## src/rtl/infernet_net_pkg.sv

```systemverilog
// Shared types for the InferNet reply path.
//   tx_request_t : one reply request {recipient IP, recipient MAC, message}.
//                  Bit 0 of each field is the MSB of its first wire byte.
//   tx_state_t   : states of the request-issue FSM in ip_tx_request_queue.
package infernet_net_pkg;

  localparam int unsigned IP_ADDR_WIDTH    = 32;
  localparam int unsigned MAC_ADDR_WIDTH   = 48;
  localparam int unsigned ACCEL_DATA_WIDTH = 10;

  typedef struct packed {
    logic [0:IP_ADDR_WIDTH-1]    ip;
    logic [0:MAC_ADDR_WIDTH-1]   mac;
    logic [0:ACCEL_DATA_WIDTH-1] msg;
  } tx_request_t;

  typedef enum logic [1:0] {
    TX_IDLE,
    TX_WAIT_ACK,
    TX_BUSY
  } tx_state_t;

endpackage

```

## src/rtl/sync_fifo.sv

```systemverilog
// Single-clock FIFO with a registered head output.
//   clk, rst    : clock, synchronous active-high reset
//   push, din   : write request and data (ignored while full)
//   pop         : retire the head entry (ignored while empty)
//   full, empty : derived from the pointers, so they change one cycle after push/pop
//   count       : entries held
//   head        : registered copy of the entry at the read pointer ('0 while empty)
//   head_valid  : head holds a live entry; low for the cycle after a pop while it reloads
module sync_fifo #(
  parameter int unsigned WIDTH = 8,
  parameter int unsigned DEPTH = 4
) (
  input  logic                     clk,
  input  logic                     rst,
  input  logic                     push,
  input  logic                     pop,
  input  logic [WIDTH-1:0]         din,
  output logic                     full,
  output logic                     empty,
  output logic [$clog2(DEPTH):0]   count,
  output logic [WIDTH-1:0]         head,
  output logic                     head_valid
);

  localparam int unsigned AW = $clog2(DEPTH);

  logic [WIDTH-1:0] mem [DEPTH];
  logic [AW:0]      wr_ptr;
  logic [AW:0]      rd_ptr;
  logic             do_push;
  logic             do_pop;

  // Extra pointer MSB distinguishes full from empty when the low bits match.
  assign full    = (wr_ptr[AW] != rd_ptr[AW]) && (wr_ptr[AW-1:0] == rd_ptr[AW-1:0]);
  assign empty   = (wr_ptr == rd_ptr);
  assign count   = wr_ptr - rd_ptr;
  assign do_push = push && !full;
  assign do_pop  = pop && !empty;

  always_ff @(posedge clk) begin
    if (do_push) begin
      mem[wr_ptr[AW-1:0]] <= din;
    end
  end

  // The slot under rd_ptr is never rewritten while non-empty, so head stays
  // frozen until the pop moves rd_ptr.
  always_ff @(posedge clk) begin
    if (rst) begin
      wr_ptr     <= '0;
      rd_ptr     <= '0;
      head       <= '0;
      head_valid <= 1'b0;
    end else begin
      if (do_push) begin
        wr_ptr <= wr_ptr + 1'b1;
      end
      if (do_pop) begin
        rd_ptr <= rd_ptr + 1'b1;
      end
      head       <= empty ? '0 : mem[rd_ptr[AW-1:0]];
      head_valid <= !empty && !do_pop;
    end
  end

endmodule

```

## src/rtl/ip_tx_request_queue.sv

```systemverilog
// Request queue in front of ip_packet_tx.
// Buffers {IP, MAC, message} reply requests and issues them one at a time,
// holding the head fields stable for the whole frame.
//   ACLK, ARESET           : clock, synchronous active-high reset
//   REQ_*                  : request input, accepted when REQ_VALID && REQ_READY
//   REQ_READY              : !full (registered pointers, no path from pop)
//   RECIPIENT_*            : registered head entry fields to the transmitter
//   START_IP_TXN           : one-cycle frame start pulse
//   READY_FOR_SEND         : transmitter idle
//   OCCUPANCY              : entries held, including the one in flight
//   TIMEOUT_ERR            : sticky; a START was never acknowledged
module ip_tx_request_queue #(
  parameter int unsigned DEPTH          = 4,
  parameter int unsigned IP_ADDR_WIDTH  = 32,
  parameter int unsigned MAC_ADDR_WIDTH = 48,
  parameter int unsigned MSG_WIDTH      = 10,
  parameter int unsigned ACK_TIMEOUT    = 8
) (
  input  logic                      ACLK,
  input  logic                      ARESET,
  input  logic [0:IP_ADDR_WIDTH-1]  REQ_IP_ADDRESS,
  input  logic [0:MAC_ADDR_WIDTH-1] REQ_MAC_ADDRESS,
  input  logic [0:MSG_WIDTH-1]      REQ_MESSAGE,
  input  logic                      REQ_VALID,
  output logic                      REQ_READY,
  output logic [0:IP_ADDR_WIDTH-1]  RECIPIENT_IP_ADDRESS,
  output logic [0:MAC_ADDR_WIDTH-1] RECIPIENT_MAC_ADDRESS,
  output logic [0:MSG_WIDTH-1]      RECIPIENT_MESSAGE,
  output logic                      START_IP_TXN,
  input  logic                      READY_FOR_SEND,
  output logic [$clog2(DEPTH):0]    OCCUPANCY,
  output logic                      TIMEOUT_ERR
);

  import infernet_net_pkg::*;

  localparam int unsigned CNT_W = $clog2(ACK_TIMEOUT + 1);

  tx_request_t      req_entry;
  tx_request_t      head_entry;
  logic             fifo_full;
  logic             fifo_empty;
  logic             head_valid;
  logic             pop;
  logic             ack_expired;
  tx_state_t        state;
  logic [CNT_W-1:0] ack_cnt;

  assign req_entry = '{ip: REQ_IP_ADDRESS, mac: REQ_MAC_ADDRESS, msg: REQ_MESSAGE};

  sync_fifo #(
    .WIDTH ($bits(tx_request_t)),
    .DEPTH (DEPTH)
  ) u_fifo (
    .clk        (ACLK),
    .rst        (ARESET),
    .push       (REQ_VALID),
    .pop        (pop),
    .din        (req_entry),
    .full       (fifo_full),
    .empty      (fifo_empty),
    .count      (OCCUPANCY),
    .head       (head_entry),
    .head_valid (head_valid)
  );

  assign REQ_READY             = !fifo_full;
  assign RECIPIENT_IP_ADDRESS  = head_entry.ip;
  assign RECIPIENT_MAC_ADDRESS = head_entry.mac;
  assign RECIPIENT_MESSAGE     = head_entry.msg;

  assign ack_expired = (ack_cnt == CNT_W'(ACK_TIMEOUT - 1));

  // Pop on the same conditions that return the FSM to IDLE.
  always_comb begin
    pop = 1'b0;
    unique case (state)
      TX_WAIT_ACK: pop = READY_FOR_SEND && ack_expired;
      TX_BUSY:     pop = READY_FOR_SEND;
      default:     pop = 1'b0;
    endcase
  end

  always_ff @(posedge ACLK) begin
    if (ARESET) begin
      state        <= TX_IDLE;
      START_IP_TXN <= 1'b0;
      ack_cnt      <= '0;
      TIMEOUT_ERR  <= 1'b0;
    end else begin
      START_IP_TXN <= 1'b0;
      unique case (state)
        TX_IDLE: begin
          // head_valid gates out the cycle right after a pop, giving one idle
          // cycle between frames while the head register reloads.
          if (head_valid && !fifo_empty && READY_FOR_SEND) begin
            START_IP_TXN <= 1'b1;
            ack_cnt      <= '0;
            state        <= TX_WAIT_ACK;
          end
        end
        TX_WAIT_ACK: begin
          if (!READY_FOR_SEND) begin
            state <= TX_BUSY;
          end else if (ack_expired) begin
            TIMEOUT_ERR <= 1'b1;
            state       <= TX_IDLE;
          end else begin
            ack_cnt <= ack_cnt + 1'b1;
          end
        end
        TX_BUSY: begin
          if (READY_FOR_SEND) begin
            state <= TX_IDLE;
          end
        end
        default: state <= TX_IDLE;
      endcase
    end
  end

endmodule
```

## config.mk

```make
export PLATFORM = ihp-sg13g2
export DESIGN_NAME = ip_tx_request_queue
export DESIGN_NICKNAME = d
export VERILOG_FILES = /design/src/rtl/infernet_net_pkg.sv /design/src/rtl/sync_fifo.sv /design/src/rtl/ip_tx_request_queue.sv
export SDC_FILE = /design/constraint.sdc
export NUM_CORES = 1
export LEC_CHECK = 0
export ABC_AREA = 1
export BUFFER_PORTS_ARGS = -buffer_cell sg13g2_buf_2
export CORE_ASPECT_RATIO = 1.75
export CORE_MARGIN = 20
export CORE_UTILIZATION = 45
export DETAILED_ROUTE_END_ITERATION = 6
export SLEW_MARGIN = 20
export SYNTH_ARGS = -nofsm -noshare
export SYNTH_HDL_FRONTEND = slang
export SYNTH_SLANG_ARGS = --single-unit
```

## constraint.sdc

```tcl
create_clock -name ACLK -period 2 [get_ports ACLK]
set_clock_uncertainty 0.2 [all_clocks]
set_input_delay 0.2 -clock ACLK [delete_from_list [all_inputs] [get_ports ACLK]]
set_output_delay 0.2 -clock ACLK [all_outputs]
set_load 0.03 [all_outputs]
```

# Yosys cells after proc, flatten, opt, wreduce, memory -nomap -nowiden
# Memory sizes are Yosys's and may differ from the RTL's. A register that Yosys moved wholly into a read port is not among the register bits.
# Cells that the tools add are included.
op_classes:
  reduce_logical: 17
  mux: 13
  n_eq_ne: 11
  n_bitwise: 1
  add_sub_neg: 4
ops:
  columns: ["operator", "count"]
  rows:
  - ["4-bit two-way mux", 3]
  - ["2-bit two-way mux", 4]
  - ["2-bit != test, second input constant", 4]
  - ["4-bit one-hot mux with 2 select lines", 1]
  - ["1-bit logical AND", 7]
  - ["3-bit by 1-bit adder with 3-bit output, second input constant", 2]
  - ["2-bit one-hot mux with 3 select lines", 1]
  - ["3-bit AND reduction", 2]
  - ["4-bit by 1-bit adder with 4-bit output, second input constant", 1]
  - ["4-bit by 3-bit == test with 1-bit output, second input constant", 1]
  - ["4-bit AND reduction", 1]
  - ["2-bit OR reduction", 2]
  - ["3-bit == test", 1]
  - ["1-bit zero test", 3]
  - ["1-bit two-way mux", 3]
  - ["3-bit != test, second input constant", 1]
  - ["3-bit subtractor", 1]
  - ["2-bit by 1-bit == test with 1-bit output, second input constant", 1]
  - ["2-bit == test", 1]
  - ["2-bit == test, second input constant", 1]
  - ["2-bit zero test", 1]
  - ["1-bit one-hot mux with 2 select lines", 1]
  - ["2-bit nonzero test", 1]
  - ["1-bit != test", 1]
  - ["1-bit inverter", 1]
totals:
  mem_bits_rw: 360
  reg_bits: 15
  n_memories: 1
  output_inout_bits: 96
  word_cells: 54
memory_table:
  columns: ["name", "depth", "width", "read_ports", "rd_clocked_by_memory_dff", "wr", "line_no", "text"]
  rows:
  - ["u_fifo.mem", 4, 90, 1, 1, 1, "sync_fifo.sv:27", "logic [WIDTH-1:0] mem [DEPTH];"]

# Logic depth before layout (Yosys ltp)
# Gate-level depths: netlist (run 1).
depth:
  word_depth: 6
  depth_mapped: 12

# Hierarchy
# From an unflattened synthesis (run 1), not the netlist that was laid out.
unflattened:
  hier_cells: 2314
  area_unflattened_um2: 41521.0
by_module_without_submodules:
  columns: ["module", "seq_area_each_um2", "cells_per_inst", "n_inst", "area_each_um2"]
  rows:
  - ["sync_fifo", 22387.9, 2256, 1, 40728.1]
  - ["ip_tx_request_queue", 391.9, 58, 1, 792.9]

# Worst setup path after synthesis (run 1)
# OpenSTA, ideal clock, no wires.
synth_timing:
  kind: "register to register"
  start: "reg u_fifo.wr_ptr[1]"
  end: "mem u_fifo.mem[0][0] (netlist name)"
  period_less_slack_ns: 1.460
  t_arrival_ns: 1.142
  required_time_ns: 1.682
  path_stages_with_launch: 13
  setup_time_ns: 0.118
  setup_slack_ns: 0.540
  cell_sequence: "dfrbpq_1 buf_4 xnor2_1 nand3b_1 buf_2 nand2_2 nor2_2 buf_8 nand2_2 buf_16 buf_16 nand2_2 nand2_2"
synth_via:
  elab_chain_len: 6
synth_rtl:
  columns: ["element", "line_no", "text"]
  rows:
  - ["start, declared", "sync_fifo.sv:28", "logic [AW:0] wr_ptr;"]
  - ["start signal, assigned", "sync_fifo.sv:56", "wr_ptr <= wr_ptr + 1'b1;"]
  - ["2-bit == test", "sync_fifo.sv:34", "assign full = (wr_ptr[AW] != rd_ptr[AW]) && (wr_ptr[AW-1:0] == rd_ptr[AW-1:0]);"]
  - ["1-bit logical AND", "sync_fifo.sv:34", null]
  - ["1-bit zero test", null, null]
  - ["net REQ_READY", "ip_tx_request_queue.sv:25", "output logic REQ_READY,"]
  - ["1-bit logical AND", "sync_fifo.sv:37", "assign do_push = push && !full;"]
  - ["1-bit two-way mux", "sync_fifo.sv:41", "if (do_push) begin"]
  - ["1-bit two-way mux (not written as such)", "sync_fifo.sv:42", "mem[wr_ptr[AW-1:0]] <= din;"]
  - ["end, declared", "sync_fifo.sv:27", null]
# The timed path passes the listed nets, and every way through them passes these cells.

# Worst setup path in the final report (run 1)
layout_timing:
  start: "reg u_fifo.rd_ptr[1]"
  end: "out OCCUPANCY[2]"
layout_via:
  elab_chain_len: 1
layout_rtl:
  columns: ["element", "line_no", "text"]
  rows:
  - ["start, declared", "sync_fifo.sv:29", "logic [AW:0] rd_ptr;"]
  - ["start signal, assigned", "sync_fifo.sv:59", "rd_ptr <= rd_ptr + 1'b1;"]
  - ["3-bit subtractor", "sync_fifo.sv:36", "assign count = wr_ptr - rd_ptr;"]
  - ["end, declared", "ip_tx_request_queue.sv:31", "output logic [$clog2(DEPTH):0] OCCUPANCY,"]
# Every way passes these cells.

==> run_results.csv, run 1 <==
group,metric,value,unit
timing,drv_fanout,1,
timing,timing.setup.tns,0,ns
drt,postRouteAntennaNets,0,
floorplanning,start_util,45.4,%
final_layout,post-route-util,57.2,%
yosys,synth_ff_type,"dfrbpq_1",
critical_path,end_kind,"output pin",
grt,overflow,0,
drt,num_vias,16900,
floorplanning,num_io_pins,190,
drt,drc,0,
floorplanning,rows,102,
drt,wirelength,78600,um
final_layout,finalNonFillerCells,3133,
timing,fin_crit_sh,90.5,%
yosys,netlist.area_leader.share,58.8,%
pwr,power.leakage,2620,nW
floorplanning,die_w,262,um
yosys,synth_most_common_cell,"dfrbpq_1",
timing,finalSetupViolCount,0,
placement,placed_area,43500,sq um
placement,place_hpwl,61100,um
grt,grt_pass1_vias,17600,
yosys,yosysWarnings,1,
grt,antenna_found_initial,2,
outcome,status,"finished, violations left",
timing,rsz0062_at_grt,"false",
final_layout,antenna_cells,0,
run,drv_cap,0,
pwr,p_comb_share,9.2,%
yosys,ys_ff_latch,465,
yosys,syn_inst,2218,
yosys,ys_top_cells_by_area,"dfrbpq_1 (59%), nand3_1 (6.5%), nand2_1 (6.3%), nand2_2 (5.1%), a21oi_1 (4.4%)",
placement,preCtsSetupSlack,0.110,ns
timing,fmax,552,MHz
clock_network,h-tree-depth,4,
drt,drt_iter0_drc,878,
clock_network,cts.path.max_buffers,3,
grt,grt_use_total,9.17,%
yosys,synth-seq-area-share,58.8,%
floorplanning,tapCellCount,0,
pwr,switchingPower,4.96,mW
timing,slew-limit-headroom,88.8,%
clock_network,clock_sinks,465,
critical_path,reg2reg_slack,0.20,ns
placement,place_congestion,0.523,
critical_path,worst-endpoint-required,1.60,ns
grt,grt_pass1_wl,122000,um
pwr,switching_share,18.2,%
timing,maxSlewViolCount,0,
yosys,syn-cell-area,38800,sq um
critical_path,cp_max_fo,8,
critical_path,regToRegStartpoint,"u_fifo.rd_ptr[1]",
timing,setup_slack,0.189,ns
pwr,p_seq_share,58.4,%
final_layout,drive_gt1_share,16.0,%
timing,worstMarginPinSlew,0.282,ns
critical_path,cp-start-kind,"register",
final_layout,num-nets-final,3222,
critical_path,crit_arrival,1.41,ns
placement,io_buffers,189,
critical_path,critPathKind,"reg -> out",
clock_network,clk_pin_slew,0.02,ns
grt,grtUsagemetal3,13.5,%
clock_network,cts-buffers-inserted,76,
outcome,violations,"fanout limit",
critical_path,r2r_end,"u_fifo.mem[2][86]",
clock_network,tritoncts,"done",
grt,grt-busiest-layer,"Metal2",
final_layout,final_cell_area,48800,sq um
clock_network,clkLatencyLatePin,0.32,ns
drt,viasPerCell,5.39,
drt,wl_per_cell,25.1,um
grt,grt_use_metal2,24.3,%
critical_path,worst_r2r_path_depth,11,
critical_path,worstSetupEndpoint,"OCCUPANCY[2]",
yosys,avgSynthCellArea,17.5,sq um
floorplanning,die_y,428,um
pwr,power.clock.fraction,32.4,%
critical_path,cp-startpoint,"u_fifo.rd_ptr[1]",
pwr,power_density,559,nW/um^2
clock_network,root_buffer,"buf_16",
floorplanning,design.die.area,112000,sq um
yosys,synth.distinct_cells,24,
pwr,p_int,22.3,mW
floorplanning,coreArea,85300,sq um
yosys,synth_top_area_cell,"dfrbpq_1",
drt,first_pass_iters,4,
pwr,peakVddDrop,18.4,mV
placement,dp.cells,2956,
final_layout,area_growth,25.8,%
timing,final.min_clock_period,1.81,ns
final_layout,fillCellCount,4517,
grt,grt_max_degree,17,
timing,finalHoldViolCount,0,
min_path,hold_class,"reg -> reg",
yosys,synthTopCellsByCount,"dfrbpq_1 (465), nand2_1 (338), nand3_1 (279)",
grt,use_metal4,0.0230,%
worst min path at each step:
stage                           start           endpoint  slack, ns  depth (start not counted)
global route        u_fifo.mem[0][60]  u_fifo.mem[0][60]       0.09                          2
CTS                 u_fifo.mem[0][26]  u_fifo.mem[0][26]       0.08                          2
floorplan                      ARESET   u_fifo.wr_ptr[0]       0.06                          1
finish              u_fifo.mem[0][84]  u_fifo.mem[0][84]       0.08                          2
global placement    u_fifo.mem[0][60]  u_fifo.mem[0][60]       0.07                          2
detailed placement  u_fifo.mem[0][26]  u_fifo.mem[0][26]       0.08                          2
cells in the final DEF (no fill, tap or decap), drive strengths merged:
cell | netlist | final
a21oi | 190 | 190
a22oi | 90 | 90
buf | 171 | 528
dfrbpq | 465 | 465
dlygate4sd3 | 0 | 93
inv | 155 | 156
nand2 | 520 | 520
nand2b | 131 | 131
nand3 | 279 | 279
nand3b | 1 | 1
nand4 | 2 | 2
nor2 | 104 | 104
nor2b | 4 | 4
nor3 | 4 | 4
o21ai | 92 | 92
tiehi | 1 | 465
xnor2 | 8 | 8
xor2 | 1 | 1
cell families (layout without fill, tap and decap cells):
| group | Yosys count | in the layout | share of synthesized area, % |
|---|---|---|---|
| other cells | 1 | 465 | 0.0187 |
| xor+xnor | 9 | 9 | 0.337 |
| simple gates | 1045 | 1045 | 23.3 |
| compound gates | 372 | 372 | 9.12 |
| flops | 465 | 465 | 58.8 |
| buf+inv | 326 | 777 | 8.49 |
registers in the layout, indices dropped and copies added (netlist names):
name and count:
u_fifo.mem 360, u_fifo.head 90, ack_cnt 4, u_fifo.rd_ptr 3, u_fifo.wr_ptr 3, state 2, START_IP_TXN 1, TIMEOUT_ERR 1
u_fifo.head_valid 1
stage by stage:
step / hold WS, ns / total power, mW
floorplan: 0.0587 / 17.6
global placement: 0.0734 / 18.2
detailed placement: 0.0772 / 18.4
CTS: 0.0844 / 27.3
global route: 0.0945 / 28.1
finish: 0.0825 / 27.2
final cells by class:
| type | count | area, sq um | share of cell area, % |
|---|---|---|---|
| tie | 465 | 3370 | 6.92 |
| clock buffer | 82 | 3720 | 7.63 |
| timing repair buffer | 539 | 5340 | 11.0 |
| inverter | 155 | 844 | 1.73 |
| multi-input combinational | 1426 | 12700 | 26.0 |
| sequential | 465 | 22800 | 46.7 |
| clock inverter | 1 | 5.44 | 0.0112 |
power groups by stage:
stage                     clock network [mW]  logic (mW)  registers [mW]
after floorplan                            0        1.74            15.9
after global placement                     0        2.28            15.9
after detailed placement                   0        2.36            16.0
after CTS                               8.91        2.50            15.9
after global routing                    9.25        2.83            16.0
final                                   8.82        2.50            15.9
what timing repair did:
item / 4_1_cts / 5_1_grt
setup endpoints to repair: 0 / 27
hold buffers: 93 / 0
resized for setup: 0 / 1
setup buffers: 0 / 1
hold endpoints to repair: 370 / 0
worst max-delay path, stage by stage (launching register included):
cell and delay, ns:
dfrbpq_1 0.21, inv_1 0.20, buf_1 0.21, a21oi_1 0.11, xnor2_1 0.19, buf_2 0.18
metal layers:
metal / routed length [um] / part of all wire (%)
Metal2: 44500 / 57
Metal3: 32200 / 41
Metal4: 1890 / 2.4
Metal5: 1 / 0.0013
(Power assumes the default switching activity.)
==> run 2, diff against run 1 <==
Settings changed: SYNTH_HIERARCHICAL set to 1.
==> run 2 against run 1 <==
Effect of this change: the flow still finishes with violations (fanout limit); sequential power barely moved; critical path depth rose by 3; combinational power rose by 12%; flip-flop and latch count did not move; register-to-register slack got worse by 0.05 ns; maximum frequency fell by 2.3%; non-clock buffer count rose by 65; clock-buffer cell count did not move; routed wire length rose by 5.9%.
==> run_results.csv, run 2 <==
group,metric,value,unit
outcome,status,"finished, violations left",
outcome,violations,"fanout limit",
yosys,synth.distinct_cells,26,
pwr,power.clock.fraction,32.0,%
placement,place_hpwl,65100,um
final_layout,largest_register_ffs,360,
yosys,synth-seq-area-share,54.9,%
yosys,netlist.area_leader.share,54.9,%
clock_network,clkLatencyLatePin,0.32,ns
critical_path,cpLargestDelayFamily,"simple AND/OR/NAND/NOR gates",
critical_path,end_kind,"register",
grt,grt_pass1_wl,127000,um
floorplanning,rows,105,
final_layout,antenna_cells,0,
grt,overflow,0,
timing,finalHoldViolCount,0,
drt,num_vias,18200,
grt,antenna_found_initial,1,
critical_path,crit_arrival,1.85,ns
yosys,synth-xor-area-share,0.210,%
floorplanning,design.die.area,119000,sq um
timing,fin_crit_sh,92.7,%
placement,io_buffers,189,
clock_network,h-tree-depth,4,
critical_path,critPathKind,"reg -> reg",
pwr,switching_share,18.5,%
placement,place_congestion,0.505,
final_layout,post-route-util,55.9,%
critical_path,crit_slowest_cell,"nand3_1",
critical_path,critPathBufInv,3,
yosys,ys_ff_latch,465,
critical_path,cp_cell_sequence,"xnor2_1, nand3_1, buf_1, nand3_1, buf_8, buf_1, nand2_2, nand2_1",
final_layout,fillCellCount,5019,
timing,whs,0.0811,ns
min_path,hold_class,"reg -> reg",
timing,worstMarginPinSlew,0.420,ns
floorplanning,coreArea,91100,sq um
pwr,p_comb_share,10.2,%
grt,grt_pass1_vias,18100,
grt,grt_use_total,9.05,%
critical_path,cp-start-kind,"register",
final_layout,area_growth,22.7,%
timing,rsz0062_at_grt,"true",
pwr,fin_total_pwr,27.6,mW
pwr,power.leakage,2810,nW
drt,first_pass_iters,4,
yosys,ys_top_cells_by_area,"dfrbpq_1 (55%), nand2_2 (9.3%), nand4_1 (7.1%), nand2_1 (5.3%), nand2b_1 (4.0%)",
pwr,peakVddDrop,9.77,mV
pwr,p_seq_share,57.9,%
clock_network,clock_sinks,465,
yosys,yosysWarnings,4,
clock_network,tritoncts,"done",
yosys,synth_comb_area_leader,"simple AND/OR/NAND/NOR gates",
pwr,p_int,22.5,mW
floorplanning,num_io_pins,190,
critical_path,cp_max_fo,8,
critical_path,regToRegStartpoint,"u_fifo/wr_ptr[0]",
yosys,yosys-mux-area-fraction,0,%
drt,viasPerCell,5.59,
yosys,avgSynthCellArea,17.9,sq um
run,drv_cap,0,
timing,setup_slack,0.147,ns
final_layout,drive_gt1_share,21.2,%
yosys,synthTopCellsByCount,"dfrbpq_1 (465), nand2_2 (353), nand2_1 (302)",
drt,drt_iter0_drc,942,
yosys,synthSimpleGateAreaFrac,28.5,%
yosys,synth-compound-area-share,6.51,%
yosys,synth_ff_type,"dfrbpq_1",
floorplanning,start_util,45.6,%
min_path,hold_path_startpoint,"u_fifo/mem[0][14]",
critical_path,cpPeakStageDelay,0.38,ns
drt,wirelength,83300,um
placement,preCtsSetupSlack,0.109,ns
yosys,syn-cell-area,41500,sq um
clock_network,cts.path.max_buffers,3,
timing,drv_fanout,1,
timing,maxSlewViolCount,0,
clock_network,clk_pin_slew,0.03,ns
clock_network,root_buffer,"buf_16",
timing,slew-limit-headroom,83.3,%
clock_network,cts-buffers-inserted,76,
timing,finalSetupViolCount,0,
pwr,power_density,541,nW/um^2
final_layout,final_cell_mix,"dfrbpq_1 (465), tiehi (465), nand2_2 (353), nand2_1 (302), nand4_1 (270)",
timing,final.min_clock_period,1.85,ns
floorplanning,die_y,442,um
drt,wl_per_cell,25.6,um
placement,placed_area,45600,sq um
final_layout,final_cell_area,50900,sq um
yosys,synth_top_area_cell,"dfrbpq_1",
timing,fmax,540,MHz
grt,grt_max_degree,17,
drt,drc,0,
critical_path,worst-endpoint-required,2.00,ns
yosys,synth_most_common_cell,"dfrbpq_1",
floorplanning,die_w,270,um
floorplanning,tapCellCount,0,
final_layout,num-nets-final,3344,
yosys,syn_inst,2314,
critical_path,cp-startpoint,"u_fifo/wr_ptr[0]",
pwr,switchingPower,5.11,mW
drt,postRouteAntennaNets,0,
## run 2: changes by cell type after synthesis, moves of 53 or more
cell | previous run | this run
a21oi_1 | 190 | 97
nand2_2 | 182 | 353
nand2b_1 | 131 | 184
nand3_1 | 279 | 103
nand4_1 | 2 | 270
nor2_1 | 102 | 16
## run 2: final cells by class
type	instances	area, sq um	share of cell area, %
sequential	465	22800	44.7
multi-input combinational	1528	14600	28.7
timing repair buffer	604	5820	11.4
clock buffer	82	3720	7.30
tie	465	3370	6.63
inverter	110	610	1.20
clock inverter	1	5.44	0.0107
## run 2: kinds of logic after synthesis
group                     Yosys count
and+or+nand+nor                  1242
DFF                               465
buffers and inverters             319
AOI/OAI and AO/OA                 280
xor gates and xnor gates            6
other                               2
## run 2: worst register-to-register path, delay by kind of cell, from the launching register on
family	cells	stage delay, ns
simple gates	4	0.58
buf+inv	3	0.57
flops	1	0.23
xor+xnor	1	0.16
## run 2: power by group through the flow
stage | registers, mW | clock network [mW] | logic, mW
6_report | 16.0 | 8.81 | 2.81
4_1_cts | 16.0 | 8.92 | 2.81
3_5_place_dp | 16.0 | 0 | 2.69
2_1_floorplan | 15.9 | 0 | 2.02
5_1_grt | 16.1 | 9.26 | 3.14
3_3_place_gp | 16.0 | 0 | 2.60
## run 2: per-stage QoR
stage | setup TNS [ns] | std cells
2_1_floorplan | 0 | 2777
3_3_place_gp | 0 | 3074
3_5_place_dp | 0 | 3074
4_1_cts | 0 | 3251
5_1_grt | -0.0238 | 3255
6_report | 0 | 3255
## run 2: worst paths after layout
path	end	cells past startpoint	slack (ns)
setup reg to reg	u_fifo/mem[1][79]	8	0.15
setup / recovery	u_fifo/mem[1][79]	8	0.15
hold / removal	u_fifo/mem[0][14]	2	0.08
hold reg to reg	u_fifo/mem[0][14]	2	0.08
## run 2: layer usage
layer / GRT usage [%] / routed length, um / up-vias
Metal3: 12.4 / 31800 / 440
Metal4: 0.154 / 2980 / 2
Metal1: - / - / 9607
Metal2: 25.0 / 48500 / 8139
Metal5: 0 / 5 / -
## run 2: what timing repair did
action                                  CTS  global route
hold endpoints to repair                368             0
hold buffers                             93             0
gates cloned                              0             0
pin swaps                                 1             3
resized for setup                         2             1
endpoints found under the setup margin    2            11
setup buffers                             1             4
==> run 3, diff against run 2 <==
Settings changed: ABC_AREA 1 to unset, PLACE_DENSITY set to 0.66, TNS_END_PERCENT set to 30.
==> run 3 against run 2 <==
Effect of this change: the flow still finishes with violations (fanout limit); maximum frequency about the same; utilization up 2.0 points; combinational power down 22%; setup slack worse by 0.0016 ns; routed wire length down 27%; sequential share of layout area up 5.1 points; synthesized area down 14%; cell count down 37%; via count down 40%; highest routed layer is now Metal4.
==> run_results.csv, run 3 <==
group,metric,value,unit
pwr,switching_share,15.9,%
timing,finalSetupViolCount,0,
yosys,synth_ff_type,"dfrbpq_1",
final_layout,final_cell_mix,"dfrbpq_1 (465), tiehi (465), mux2_1 (361), buf_2 (221), dlygate4sd3_1 (92)",
final_layout,finalNonFillerCells,2036,
critical_path,worst-endpoint-required,1.99,ns
clock_network,clk_pin_slew,0.02,ns
min_path,hold_path_startpoint,"REQ_VALID",
final_layout,antenna_cells,0,
critical_path,critPathKind,"reg -> reg",
critical_path,cp-startpoint,"u_fifo/wr_ptr[1]",
yosys,synthTopCellsByCount,"dfrbpq_1 (465), mux2_1 (361), and2_1 (91)",
final_layout,fillCellCount,3795,
final_layout,final_cell_area,45700,sq um
final_layout,drive_gt1_share,15.6,%
pwr,power_density,585,nW/um^2
final_layout,num-nets-final,2125,
pwr,p_seq_share,58.9,%
critical_path,cp-start-kind,"register",
timing,slew-limit-headroom,83.0,%
yosys,ys_ff_latch,465,
pwr,power.clock.fraction,32.9,%
critical_path,crit_arrival,1.85,ns
critical_path,crit_slowest_cell,"dfrbpq_1",
min_path,hold_class,"in -> reg",
clock_network,cts-buffers-inserted,76,
timing,fin_crit_sh,92.8,%
drt,postRouteAntennaNets,0,
clock_network,clkLatencyLatePin,0.32,ns
timing,drv_fanout,1,
grt,grt_use_metal2,19.5,%
placement,io_buffers,189,
timing,fmax,539,MHz
pwr,peakVddDrop,5.47,mV
floorplanning,tapCellCount,0,
grt,use_metal4,0.0494,%
floorplanning,die_y,414,um
yosys,syn-cell-area,35900,sq um
critical_path,cp_cell_sequence,"xor2_1, nor3_1, buf_1, nor3_2, buf_2, buf_1, mux2_1",
drt,drc,0,
placement,placed_area,40500,sq um
clock_network,cts.path.max_buffers,3,
critical_path,cpMostUsedCell,"buf_1",
drt,viasPerCell,5.33,
final_layout,largest_register_ffs,360,
yosys,avgSynthCellArea,30.8,sq um
grt,grt-busiest-layer,"Metal2",
grt,grt_pass1_vias,12400,
placement,dp.cells,1861,
floorplanning,design.die.area,105000,sq um
floorplanning,coreArea,78900,sq um
clock_network,clock_sinks,465,
grt,grtUsagemetal3,11.9,%
drt,num_vias,10900,
critical_path,cp_max_fo,8,
run,drv_cap,0,
clock_network,tritoncts,"done",
timing,finalHoldViolCount,0,
yosys,synth.distinct_cells,27,
floorplanning,start_util,45.5,%
pwr,switchingPower,4.24,mW
yosys,synth-seq-area-share,63.5,%
timing,rsz0062_at_grt,"true",
grt,antenna_found_initial,0,
grt,overflow,0,
timing,whs,0.0618,ns
grt,grt_max_degree,17,
critical_path,regToRegStartpoint,"u_fifo/wr_ptr[1]",
outcome,status,"finished, violations left",
critical_path,cpLargestDelayFamily,"buffers and inverters",
yosys,ys_top_cells_by_area,"dfrbpq_1 (63%), mux2_1 (18%), mux4_1 (9.6%), buf_8 (2.4%), and2_1 (2.3%)",
critical_path,end_kind,"register",
drt,wl_per_cell,29.8,um
yosys,synth_top_area_cell,"dfrbpq_1",
timing,final.min_clock_period,1.86,ns
timing,maxSlewViolCount,0,
drt,first_pass_iters,4,
clock_network,h-tree-depth,4,
outcome,violations,"fanout limit",
drt,drt_iter0_drc,267,
final_layout,area_growth,27.5,%
floorplanning,rows,98,
pwr,power.leakage,2440,nW
drt,wirelength,60700,um
floorplanning,num_io_pins,190,
pwr,p_int,22.5,mW
yosys,synth_most_common_cell,"dfrbpq_1",
pwr,p_comb_share,8.2,%
yosys,syn_inst,1164,
timing,worstMarginPinSlew,0.426,ns
critical_path,critPathBufInv,3,
floorplanning,die_w,253,um
yosys,netlist.area_leader.share,63.5,%
timing,timing.setup.tns,0,ns
grt,grt_pass1_wl,92700,um
clock_network,root_buffer,"buf_16",
placement,place_hpwl,45300,um
placement,place_congestion,0.516,
yosys,yosysWarnings,4,
critical_path,cpPeakStageDelay,0.27,ns
grt,grt_use_total,7.66,%
-- run 3: changes by cell type in the layout (fill, tap and decap cells not counted), sizes merged, moves of 14 or more --
cell | previous run | this run
a21oi | 97 | 10
a22oi | 90 | 0
and2 | 0 | 91
buf | 593 | 393
inv | 111 | 10
mux2 | 0 | 361
mux4 | 0 | 90
nand2 | 655 | 5
nand2b | 184 | 2
nand3 | 103 | 1
nand4 | 270 | 1
nor2 | 18 | 4
o21ai | 92 | 11
-- run 3: area by class of cell --
| cell class | instances | area (sq um) | share of cell area, % |
|---|---|---|---|
| Tie cell | 465 | 3370 | 7.38 |
| Inverter | 9 | 49.0 | 0.107 |
| Sequential cell | 465 | 22800 | 49.8 |
| Clock inverter | 1 | 5.44 | 0.0119 |
| Multi-Input combinational cell | 611 | 11500 | 25.2 |
| Clock buffer | 82 | 3720 | 8.13 |
| Timing Repair Buffer | 403 | 4290 | 9.37 |
-- run 3: metal layers --
| metal | vias up | wire length, um |
|---|---|---|
| Metal3 | 51 | 25900 |
| Metal5 | - | 0 |
| Metal1 | 5970 | - |
| Metal4 | 0 | 433 |
| Metal2 | 4831 | 34300 |
-- run 3: through the flow --
step                      utilization [%]  setup slack (ns)  power, mW
after floorplan                         -             0.396       17.3
after global placement               51.3             0.145       17.8
after detailed placement             51.3            0.0997       17.9
after CTS                            57.9            0.0557       26.9
after global routing                 57.9           -0.0313       27.5
final                                57.9             0.145       26.7
-- run 3: worst paths after layout --
kind | to | depth (start not counted) | slack, ns
setup / recovery | u_fifo/mem[3][57] | 7 | 0.14
hold / removal | u_fifo/wr_ptr[1] | 4 | 0.06
hold reg to reg | TIMEOUT_ERR | 2 | 0.08
setup reg to reg | u_fifo/mem[3][57] | 7 | 0.14
-- run 3: logic make-up (layout without fill, tap and decap cells) --
| group | count (synthesis) | count (layout) | share of synthesized area [%] |
|---|---|---|---|
| AOI/OAI and AO/OA | 22 | 22 | 0.571 |
| xor gates and xnor gates | 7 | 7 | 0.283 |
| buffers and inverters | 86 | 495 | 4.36 |
| DFF | 465 | 465 | 63.5 |
| muxes | 451 | 451 | 27.8 |
| other | 2 | 465 | 0.0405 |
| and+or+nand+nor | 131 | 131 | 3.45 |
-- run 3: power groups by stage --
| stage | clock network, mW | logic, mW | registers [mW] |
|---|---|---|---|
| detailed placement | 0 | 2.07 | 15.9 |
| global placement | 0 | 2.02 | 15.8 |
| CTS | 8.90 | 2.21 | 15.8 |
| floorplan | 0 | 1.61 | 15.7 |
| global route | 9.22 | 2.40 | 15.9 |
| finish | 8.79 | 2.19 | 15.8 |
-- run 3: timing repair --
item | in CTS | in global routing
setup buffers | 0 | 0
gates resized for setup | 0 | 7
hold buffers | 92 | 0
endpoints found under the hold margin | 364 | 0
endpoints found under the setup margin | 0 | 60
-- run 3: worst min-delay path, stage by stage --
cell and delay, ns:
buf_2 0.09, nand2_1 0.09, or3_1 0.09, a21oi_1 0.06
